[config.mk]
export PLATFORM = asap7
export DESIGN_NAME = rtc_time_counter
export DESIGN_NICKNAME = d
export VERILOG_FILES = /design/src/rtl/rtc_time_counter.sv
export SDC_FILE = /design/constraint.sdc
export NUM_CORES = 1
export LEC_CHECK = 0
export ABC_CLOCK_PERIOD_IN_PS = 295
export BUFFER_PORTS_ARGS = -buffer_cell BUFx2_ASAP7_75t_R
export CAP_MARGIN = 10
export CORE_UTILIZATION = 45
export CORNER = TC
export DETAILED_ROUTE_END_ITERATION = 6
export GPL_ROUTABILITY_DRIVEN = 1
export MAX_ROUTING_LAYER = M5
export PLACE_DENSITY = 0.72
export SYNTH_ARGS = -nofsm -noshare
export SYNTH_HDL_FRONTEND = slang
export SYNTH_SLANG_ARGS = --single-unit
[constraint.sdc]
# times in ps, capacitances in fF
create_clock -name clk -period 295 [get_ports clk]
set_input_delay 73.75 -clock clk [delete_from_list [all_inputs] [get_ports clk]]
set_output_delay 73.75 -clock clk [all_outputs]
set_load 2 [all_outputs]
[src/rtl/rtc_time_counter.sv]
// rtc_time_counter
//
// Real-time clock core. Divides clk down to a 1 Hz tick and keeps a 24 h
// time of day in hour_rtc/min_rtc/sec_rtc. A user-interface FSM can load a
// new time with a one-cycle time_set strobe; out-of-range loads are refused
// and flagged on set_err.
//
// Parameters:
//   CLK_DIV      clk cycles per second (>= 2)
//   DIV_W        prescaler width, 2**DIV_W >= CLK_DIV
//
// Ports:
//   clk          system clock
//   rst          synchronous active-high reset, overrides everything
//   run_en       1 = prescaler and time advance, 0 = both frozen
//   time_set     one-cycle load strobe
//   set_hour_in  hour to load (0..23)
//   set_min_in   minute to load (0..59)
//   set_sec_in   second to load (0..59)
//   hour_rtc     current hour (0..23)
//   min_rtc      current minute (0..59)
//   sec_rtc      current second (0..59)
//   sec_tick     one-cycle pulse, coincident with each new second value
//   day_wrap     one-cycle pulse, coincident with the 23:59:59 -> 00:00:00 step
//   set_err      sticky: the most recent time_set was rejected
//
// Optional build macro RTC_BCD_EN:
//   adds hour_bcd/min_bcd/sec_bcd (tens nibble high, units nibble low),
//   registered alongside the binary time and reset to 8'h00.

module rtc_time_counter #(
  parameter int unsigned CLK_DIV = 50000000,
  parameter int unsigned DIV_W   = 26
) (
  input  logic       clk,
  input  logic       rst,
  input  logic       run_en,
  input  logic       time_set,
  input  logic [4:0] set_hour_in,
  input  logic [5:0] set_min_in,
  input  logic [5:0] set_sec_in,
  output logic [4:0] hour_rtc,
  output logic [5:0] min_rtc,
  output logic [5:0] sec_rtc,
  output logic       sec_tick,
  output logic       day_wrap,
  output logic       set_err
`ifdef RTC_BCD_EN
  ,
  output logic [7:0] hour_bcd,
  output logic [7:0] min_bcd,
  output logic [7:0] sec_bcd
`endif
);

  localparam logic [DIV_W-1:0] DivLast = DIV_W'(CLK_DIV - 1);

  // Prescaler and time-of-day state
  logic [DIV_W-1:0] div_q, div_d;
  logic [4:0]       hour_q, hour_d;
  logic [5:0]       min_q, min_d;
  logic [5:0]       sec_q, sec_d;
  logic             sec_tick_q, sec_tick_d;
  logic             day_wrap_q, day_wrap_d;
  logic             set_err_q, set_err_d;

  logic tick;
  logic set_ok;

  // Terminal count only counts as a tick while running; a frozen prescaler
  // parked at DivLast must not keep firing.
  assign tick = run_en && (div_q == DivLast);

  assign set_ok = (set_hour_in <= 5'd23) &&
                  (set_min_in  <= 6'd59) &&
                  (set_sec_in  <= 6'd59);

  always_comb begin
    div_d      = div_q;
    hour_d     = hour_q;
    min_d      = min_q;
    sec_d      = sec_q;
    sec_tick_d = 1'b0;
    day_wrap_d = 1'b0;
    set_err_d  = set_err_q;

    if (run_en) begin
      div_d = tick ? '0 : div_q + 1'b1;
    end

    if (tick) begin
      sec_tick_d = 1'b1;
      if (sec_q == 6'd59) begin
        sec_d = 6'd0;
        if (min_q == 6'd59) begin
          min_d = 6'd0;
          if (hour_q == 5'd23) begin
            hour_d     = 5'd0;
            day_wrap_d = 1'b1;
          end else begin
            hour_d = hour_q + 5'd1;
          end
        end else begin
          min_d = min_q + 6'd1;
        end
      end else begin
        sec_d = sec_q + 6'd1;
      end
    end

    // A valid load wins over a coincident tick and restarts the second.
    // A rejected load only raises set_err; counting carries on untouched.
    if (time_set) begin
      if (set_ok) begin
        hour_d     = set_hour_in;
        min_d      = set_min_in;
        sec_d      = set_sec_in;
        div_d      = '0;
        sec_tick_d = 1'b0;
        day_wrap_d = 1'b0;
        set_err_d  = 1'b0;
      end else begin
        set_err_d  = 1'b1;
      end
    end
  end

  always_ff @(posedge clk) begin
    if (rst) begin
      div_q      <= '0;
      hour_q     <= 5'd0;
      min_q      <= 6'd0;
      sec_q      <= 6'd0;
      sec_tick_q <= 1'b0;
      day_wrap_q <= 1'b0;
      set_err_q  <= 1'b0;
    end else begin
      div_q      <= div_d;
      hour_q     <= hour_d;
      min_q      <= min_d;
      sec_q      <= sec_d;
      sec_tick_q <= sec_tick_d;
      day_wrap_q <= day_wrap_d;
      set_err_q  <= set_err_d;
    end
  end

  assign hour_rtc = hour_q;
  assign min_rtc  = min_q;
  assign sec_rtc  = sec_q;
  assign sec_tick = sec_tick_q;
  assign day_wrap = day_wrap_q;
  assign set_err  = set_err_q;

`ifdef RTC_BCD_EN
  // Binary 0..59 to packed two-digit BCD. A compare cascade is enough for
  // this range and avoids a divider.
  function automatic logic [7:0] to_bcd(input logic [5:0] v);
    logic [3:0] tens;
    logic [5:0] rem;
    if (v >= 6'd50) begin
      tens = 4'd5; rem = v - 6'd50;
    end else if (v >= 6'd40) begin
      tens = 4'd4; rem = v - 6'd40;
    end else if (v >= 6'd30) begin
      tens = 4'd3; rem = v - 6'd30;
    end else if (v >= 6'd20) begin
      tens = 4'd2; rem = v - 6'd20;
    end else if (v >= 6'd10) begin
      tens = 4'd1; rem = v - 6'd10;
    end else begin
      tens = 4'd0; rem = v;
    end
    return {tens, rem[3:0]};
  endfunction

  logic [7:0] hour_bcd_q, min_bcd_q, sec_bcd_q;

  // Converted from the next-state values so BCD lands on the same edge as
  // the binary registers.
  always_ff @(posedge clk) begin
    if (rst) begin
      hour_bcd_q <= 8'h00;
      min_bcd_q  <= 8'h00;
      sec_bcd_q  <= 8'h00;
    end else begin
      hour_bcd_q <= to_bcd({1'b0, hour_d});
      min_bcd_q  <= to_bcd(min_d);
      sec_bcd_q  <= to_bcd(sec_d);
    end
  end

  assign hour_bcd = hour_bcd_q;
  assign min_bcd  = min_bcd_q;
  assign sec_bcd  = sec_bcd_q;
`endif

endmodule

==> results of run 1 <==
area by class of cell:
cell class / instances / area share [%]
multi-input cells: 200 / 45.8
flip-flops and latches: 46 / 27.8
clock buffers: 6 / 0.996
inverters: 28 / 2.54
well taps: 66 / 3.99
clock inverters: 1 / 0.151
repair buffers: 106 / 18.7
worst max-delay path, delay by kind of cell (launching register included):
kind / cells / cell delay [ps]
XOR/XNOR: 1 / 29
AND/OR/NAND/NOR: 4 / 172
flip-flops: 1 / 61
buffers and inverters: 1 / 21
AO/OA/AOI/OAI: 1 / 23
registers in the layout (all words and copies together), names as in the netlist:
register  flops
sec_tick      1
div_q        26
set_err       1
min_rtc       6
day_wrap      1
hour_rtc      5
sec_rtc       6
worst paths after layout:
check | from | endpoint | slack, ps | depth (start not counted)
hold / removal | rst | min_rtc[3] | 30 | 2
hold reg to reg | set_err | set_err | 66 | 2
setup reg to reg | div_q[0] | sec_rtc[5] | -24 | 7
setup / recovery | div_q[0] | sec_rtc[5] | -24 | 7
per-stage QoR:
step	utilization [%]	setup slack, ps	cell area, sq um	cells
2_1_floorplan	-	-44.7	37.0	284
3_3_place_gp	57.6	-24.3	46.0	434
3_5_place_dp	57.6	-25.6	46.0	434
4_1_cts	58.9	-23.5	47.0	445
5_1_grt	60.5	-30.0	48.3	453
6_report	60.5	-23.6	48.3	453
logic make-up after synthesis:
group | share of synthesized area [%]
flops | 36.5
simple gates | 34.1
xor+xnor | 11.4
buf+inv | 5.71
compound gates | 12.2
synthesized netlist by cell type, types with 4 or more instances:
master | number | share of area (%)
AO21x1 | 9 | 2.1
DFFHQNx1 | 46 | 37
XOR2x2 | 11 | 4.8
AOI21x1 | 6 | 1.9
BUFx2 | 10 | 2.0
AND2x2 | 27 | 6.4
OA21x2 | 7 | 1.9
AND4x1 | 8 | 2.2
NOR2x1 | 9 | 2.1
OR2x2 | 9 | 2.1
NAND2x1 | 9 | 2.1
OAI21x1 | 7 | 2.2
INVx1 | 28 | 3.3
OR5x1 | 9 | 2.9
OR4x1 | 14 | 3.9
AND3x1 | 16 | 3.8
XNOR2x2 | 13 | 5.7
AO32x1 | 6 | 1.9
AND5x1 | 4 | 1.3
OR3x1 | 22 | 5.2
routing by layer:
metal  up-vias  global-route usage [%]
M6           0                       -
M2        1587                    17.0
M3         158                    15.9
M5           0                    1.81
M7           -                       -
M1        1202                       -
M4          25                    1.97
timing repair:
action / CTS / global route
gates resized for setup: 3 / 11
setup endpoints to repair: 38 / 41
setup buffers: 3 / 7
pin swaps: 21 / 26
cloned: 1 / 1
where the power goes:
group	switching (mW)	total [mW]	internal [mW]
clock network	0.0580	0.0830	0.0250
registers	0.00355	0.193	0.189
logic	0.0264	0.0555	0.0291
total	0.0879	0.331	0.243
==> results.tsv, run 1 <==
metric	value	unit
Worst VDD drop	2640	uV
fin crit share	108	%
top_reg_cell synth	DFFHQNx1	
sequential area share after synthesis	36.5	%
Final #Nets	408	
Worst Setup End Kind	register	
initial core utilization	46.0	%
hpwl dp	587	microns
clock latency on the worst-skew pair	56	ps
Antenna Nets Post-Route	0	
failing checks	negative setup slack	
sequential cell area	13.4	sq um
Netlist cell types	29	
# IOs	41	
setup TNS	-283	ps
Reg clk slew, reported paths	42	ps
layout overhead on the synthesized area	31.4	%
global route total overflow	0	
WL final	766	microns
core area	79.9	sq um
Post-CTS Hold Buffers	0	
routed length per instance	1.69	microns
M2 WL	308	microns
Final setup viols	31	
most frequent cells in the layout	BUFx3, DFFHQNx1, BUFx2, INVx1, OR3x1	
final-report hold violation count	0	
Critical Path Source Type	register	
relative slew slack	73.5	%
Critical Path Slowest Stage Cell	DFFHQNx1	
htree depth	2	
Vias/cell	6.56	
highest routed layer	M5	
number of port buffers	40	
Final Power	0.331	mW
RSZ-0062 raised after global routing	true	
most common cell after layout, fill and taps aside	BUFx3	
vias in the first global route	2800	
clk buf depth	2	
pwr/cell area	6860	mW/mm^2
Critical Path AT	362	ps
Pleak	51.2	nW
first drt pass iteration count	5	
ANT cells	0	
GRT Util Overall	9.87	%
DR DRC count	0	
Setup CP Type	register to register	
hold slack final	29.7	ps
die height	11.0	microns
CP required	338	ps
DR WL M3	375	microns
synthesized area	36.7	sq um
die area	122	sq um
final worst slack	-23.6	ps
synthesized area per cell	0.129	sq um
slowest stage delay, CP	61	ps
Syn. warnings	1	
min-delay worst type	input port to register	
final RePlAce weighted congestion	0.598	
die width	11.0	microns
#FFs+latches synth	46	
Synth Net Count	305	
worst slew pin tran	84.9	ps
cts bufs inserted	5	
async set-reset flop share out of synthesis	0	%
CTS tree	done	
global-route wire length before repair	1230	microns
Tmin final	319	ps
crit path max fanout	7	
pin count of the biggest net entering global routing	15	
Max Clock Skew	5.64	ps
status	finished with violations	
CTS Sinks	46	
# fillers	434	
Vias	2972	
max_cap viols	0	
Pins Over Slew Limit	0	
cells after synthesis	284	
routed wl M4	62	microns
root buf cell	BUFx2	
initial DRC count	83	
# rows	33	
Fmax	3140	MHz
share of post-route cells with drive strength above 1	49.6	%
critical path, cell by cell	OR4x1 -> OR3x2 -> BUFx6f -> OR4x2 -> OR3x1 -> XNOR2x2 -> AO32x1	
area of the multi-input gates	22.1	sq um
No activity file was read; power rests on OpenSTA's default activity.
==> run 2: changes to the inputs <==
--- a/config.mk
+++ b/config.mk
@@ -5,15 +5,16 @@
 export SDC_FILE = /design/constraint.sdc
 export NUM_CORES = 1
 export LEC_CHECK = 0
-export ABC_CLOCK_PERIOD_IN_PS = 295
+export ABC_CLOCK_PERIOD_IN_PS = 390
 export BUFFER_PORTS_ARGS = -buffer_cell BUFx2_ASAP7_75t_R
 export CAP_MARGIN = 10
+export CORE_MARGIN = 0.5
 export CORE_UTILIZATION = 45
 export CORNER = TC
 export DETAILED_ROUTE_END_ITERATION = 6
 export GPL_ROUTABILITY_DRIVEN = 1
 export MAX_ROUTING_LAYER = M5
-export PLACE_DENSITY = 0.72
+export PLACE_DENSITY = 0.7
 export SYNTH_ARGS = -nofsm -noshare
 export SYNTH_HDL_FRONTEND = slang
 export SYNTH_SLANG_ARGS = --single-unit
==> constraint.sdc (replaced) <==
# times in ps, capacitances in fF
create_clock -name clk -period 390 [get_ports clk]
set_input_delay 97.5 -clock clk [delete_from_list [all_inputs] [get_ports clk]]
set_output_delay 97.5 -clock clk [all_outputs]
set_load 2 [all_outputs]
==> run 2 against run 1 <==
Net effect:
- the flow now finishes without violations
- clock power is 2% lower
- fmax is 10% lower
- sequential cell count stayed put
- sequential power is 24% lower
- cell count is 13% lower
- clock skew is 0.52 ps higher
- hold slack better by 23 ps
- final area is 13% lower
- via count is 11% lower
- register-to-register slack better by 58 ps
- first-iteration DRC count is 36% lower
- critical endpoint is now div_q[16]
- largest cell class unchanged
- highest routed layer unchanged
==> results.tsv, run 2 (synthesized netlist as in run 1, its figures left out) <==
metric	value	unit
status	finished clean	
max_cap viols	0	
crit path max fanout	11	
die height	10.0	microns
CTS tree	done	
initial core utilization	46.0	%
post-CTS setup buffer count	0	
global-route wire length before repair	1060	microns
ANT cells	0	
global route total overflow	0	
die area	101	sq um
cts bufs inserted	5	
Final Power	0.261	mW
first drt pass iteration count	4	
hpwl dp	494	microns
hold slack final	52.5	ps
Vias/cell	6.75	
post-cts sizing count	0	
Max Clock Skew	6.15	ps
Final Cell Area	42.1	sq um
routed length per instance	1.66	microns
pwr/cell area	6210	mW/mm^2
most common cell after layout, fill and taps aside	DFFHQNx1	
Util after Layout	52.7	%
core area	79.9	sq um
vias in the first global route	2463	
Fmax	2820	MHz
Post-CTS Hold Buffers	0	
Most flops, register	div_q	
root buf cell	BUFx2	
fin cells	393	
placed instance count	385	
final-report hold violation count	0	
Worst VDD drop	1510	uV
dpl cell area	41.2	sq um
share of post-route cells with drive strength above 1	38.5	%
final worst slack	34.9	ps
Setup CP Type	register to register	
worst slew pin tran	134	ps
number of port buffers	40	
clock network power share	31.2	%
Largest register FFs	26	
RSZ-0062 raised after global routing	false	
most frequent cells in the layout	DFFHQNx1, BUFx2, INVx1, AND2x2, OR3x1	
Vias	2651	
Pleak	38.3	nW
relative slew slack	58.1	%
Worst Setup End Kind	register	
# IOs	41	
Setup WS pre-CTS	26.2	ps
Sw Pwr	0.0663	mW
Sw Share	25.4	%
initial DRC count	53	
DR DRC count	0	
Antenna Nets Post-Route	0	
Critical Path AT	401	ps
fin crit share	91.1	%
# fillers	425	
layout overhead on the synthesized area	14.5	%
Int Pwr	0.195	mW
clock latency on the worst-skew pair	57	ps
setup TNS	0	ps
Pins Over Slew Limit	0	
WL final	654	microns
htree depth	2	
die width	10.0	microns
CP required	436	ps
final RePlAce weighted congestion	0.604	
# rows	33	
Comb pwr share	12.4	%
Tmin final	355	ps
pin count of the biggest net entering global routing	19	
clk buf depth	2	
CTS Sinks	46	
Final #Nets	347	
Critical Path Source Type	register	
GRT Util Overall	10.5	%
Reg clk slew, reported paths	43	ps
min-delay worst type	input port to register	
Final setup viols	0	
Flop pwr share	56.4	%
-- run 2: cell count changes in the layout (fill, tap and decap cells not counted), sizes merged --
cell,change
BUF,-59
AND3,-1
-- run 2: cell type report --
class / count / area [sq um] / share of cell area [%]
multi-input cells: 199 / 21.2 / 50.5
flip-flops and latches: 46 / 13.4 / 31.9
repair buffers: 46 / 3.44 / 8.18
well taps: 66 / 1.92 / 4.57
inverters: 28 / 1.22 / 2.91
clock buffers: 7 / 0.773 / 1.84
clock inverters: 1 / 0.0729 / 0.173
-- run 2: worst max-delay path: stages, from the launching register on --
cell	delay (ps)
DFFHQNx1	73
OR4x1	44
OR3x2	48
OR4x1	71
OR5x1	57
XNOR2x2	30
AND2x2	19
-- run 2: path summary, 6_finish.rpt --
path              from          to  slack, ps  cells past startpoint
max           div_q[0]   div_q[16]         35                      6
min                rst  min_rtc[0]         52                      2
min reg2reg  div_q[10]   div_q[10]         61                      1
max reg2reg   div_q[0]   div_q[16]         35                      6
-- run 2: per-layer routing --
| layer | wire length (microns) | GRT usage [%] | up-vias |
|---|---|---|---|
| M1 | - | - | 1079 |
| M2 | 252 | 17.8 | 1421 |
| M3 | 336 | 17.0 | 121 |
| M4 | 48 | 2.45 | 30 |
| M5 | 16 | 2.04 | 0 |
| M6 | 0 | - | 0 |
| M7 | 0 | - | - |
-- run 2: power by group through the flow --
stage                     combinational [mW]  sequential (mW)  clock [mW]
after floorplan                       0.0219            0.153           0
after detailed placement              0.0323            0.154           0
final                                 0.0324            0.147      0.0815
after global routing                  0.0339            0.148      0.0862
after CTS                             0.0325            0.147      0.0820
after global placement                0.0323            0.154           0
==> run 3: changes to the inputs <==
--- a/config.mk
+++ b/config.mk
@@ -5,16 +5,16 @@
 export SDC_FILE = /design/constraint.sdc
 export NUM_CORES = 1
 export LEC_CHECK = 0
+export ABC_AREA = 1
 export ABC_CLOCK_PERIOD_IN_PS = 390
 export BUFFER_PORTS_ARGS = -buffer_cell BUFx2_ASAP7_75t_R
 export CAP_MARGIN = 10
-export CORE_MARGIN = 0.5
 export CORE_UTILIZATION = 45
 export CORNER = TC
 export DETAILED_ROUTE_END_ITERATION = 6
 export GPL_ROUTABILITY_DRIVEN = 1
 export MAX_ROUTING_LAYER = M5
-export PLACE_DENSITY = 0.7
+export PLACE_DENSITY = 0.68
 export SYNTH_ARGS = -nofsm -noshare
 export SYNTH_HDL_FRONTEND = slang
 export SYNTH_SLANG_ARGS = --single-unit
==> run 3 against run 2 <==
Net effect:
- via count rose by 44%
- register-to-register slack improved by 25 ps
- synthesized cell count increased by 68%
- final area rose by 42%
- synthesized area rose by 47%
- power increased by 20%
- combinational power up 60%
- sequential power hardly changed
- clock skew down 2.8 ps
- core utilization decreased by 1.9 points
- count of clock-buffer cells in the layout did not move
- critical path type unchanged
- largest power group unchanged
==> results.tsv, run 3 <==
metric	value	unit
Final Power	0.313	mW
Synth Net Count	497	
# rows	40	
worst slew pin tran	91.8	ps
Vias/cell	6.45	
top_reg_cell synth	DFFHQNx1	
first drt pass iteration count	3	
hpwl dp	872	microns
Max Clock Skew	3.38	ps
core area	118	sq um
clock latency on the worst-skew pair	60	ps
Syn. warnings	1	
die width	13.0	microns
initial core utilization	46.0	%
fin crit share	84.7	%
crit path max fanout	9	
synthesized area per cell	0.114	sq um
root buf cell	BUFx4	
Setup WS pre-CTS	46.7	ps
pin count of the biggest net entering global routing	19	
Pleak	48.9	nW
async set-reset flop share out of synthesis	0	%
global route total overflow	0	
pwr/cell area	5230	mW/mm^2
die area	168	sq um
#FFs+latches synth	46	
Post-CTS Hold Buffers	0	
sequential area share after synthesis	24.8	%
# IOs	41	
Setup CP Type	register to register	
Vias	3830	
GRT Util Overall	10.4	%
highest routed layer	M5	
Tmin final	330	ps
final worst slack	59.5	ps
Fmax	3030	MHz
number of port buffers	40	
WL final	1060	microns
post-synth top area share	24.8	%
Worst VDD drop	3490	uV
DR DRC count	0	
M2 WL	443	microns
final RePlAce weighted congestion	0.633	
Most flops, register	div_q	
CTS tree	done	
cts bufs inserted	5	
slowest stage delay, CP	80	ps
most frequent cell after synthesis	NOR2x1	
Netlist cell types	34	
Post-synth top cells	NOR2x1, INVx1, NAND2x1	
Reg clk slew, reported paths	28	ps
initial DRC count	55	
vias in the first global route	3664	
synthesized area	54.2	sq um
htree depth	2	
Antenna Nets Post-Route	0	
status	finished clean	
Critical Path Source Type	register	
Yosys top cell by area	DFFHQNx1	
die height	13.0	microns
post-cts sizing count	0	
global-route wire length before repair	1710	microns
DR WL M3	519	microns
Pins Over Slew Limit	0	
layout overhead on the synthesized area	10.4	%
most frequent CP cell	NOR2x2	
Area contributors post-synth	DFFHQNx1, NOR2x1, NAND2x1	
critical path, cell by cell	NOR2x2 -> NAND2x2 -> NOR2x2 -> NAND3x2 -> NOR2x2 -> NOR2x2 -> BUFx3 -> OAI21x1 -> AOI21x1	
most frequent cells in the layout	NOR2x1, INVx1, NAND2x1, DFFHQNx1, BUFx2	
max_cap viols	0	
final-report hold violation count	0	
RSZ-0062 raised after global routing	false	
placed instance count	586	
Critical Path Slowest Stage Cell	DFFHQNx1	
post-CTS setup buffer count	0	
min-delay worst type	input port to register	
cells after synthesis	476	
relative slew slack	71.3	%
Worst Setup End Kind	register	
most common cell after layout, fill and taps aside	NOR2x1	
Critical Path AT	380	ps
ANT cells	0	
share of post-route cells with drive strength above 1	23.9	%
fin cells	594	
CP required	440	ps
routed wl M4	65	microns
CTS Sinks	46	
clk buf depth	2	
setup TNS	0	ps
routed length per instance	1.78	microns
Final setup viols	0	
Largest register FFs	26	
Final #Nets	534	
==> run 3: worst paths after layout <==
path                                startpoint           to  slack, ps  depth (start not counted)
worst max-delay path                 div_q[12]    div_q[19]         60                          9
worst min-delay path            set_hour_in[0]  hour_rtc[0]         56                          3
worst max register to register       div_q[12]    div_q[19]         60                          9
worst min register to register        div_q[5]     div_q[5]         66                          1
==> run 3: cell families (layout without fill, tap and decap cells) <==
family          Yosys count  count (layout)  share of synthesized area [%]
compound gates           76              76                           15.7
xor+xnor                  9               9                           2.66
buf+inv                  90             128                           8.83
flops                    46              46                           24.8
simple gates            255             255                           48.0
==> run 3: worst max-delay path, delay by kind of cell, from the launching register on <==
family,cells,cell delay (ps)
simple gates,6,166
flops,1,80
buf+inv,1,36
compound gates,2,32
==> run 3: layout make-up <==
class	count	area (sq um)
clock buffers	7	1.15
flip-flops and latches	46	13.4
multi-input cells	340	36.0
fillers	641	58.0
well taps	80	2.33
repair buffers	46	3.44
clock inverters	1	0.102
inverters	74	3.38
==> run 3: power breakdown <==
group,switching (mW),total (mW),internal (mW)
clock network,0.0506,0.112,0.0611
logic,0.0299,0.0518,0.0218
registers,0.00496,0.149,0.144
total,0.0855,0.313,0.227
==> run 3: layer usage <==
layer / global-route usage [%] / up-vias
M5: 2.50 / 0
M2: 18.7 / 2054
M3: 16.0 / 162
M1: - / 1583
M6: - / 0
M7: - / -
M4: 1.65 / 31
==> run 3: per-stage QoR <==
stage                     hold WS, ps  area (sq um)  util, %
after detailed placement         65.4          58.6     49.7
after floorplan                  63.0          54.2        -
after global placement           65.4          58.6     49.7
after global routing             53.3          59.8     50.8
after CTS                        53.7          59.8     50.8
final                            55.6          59.8     50.8
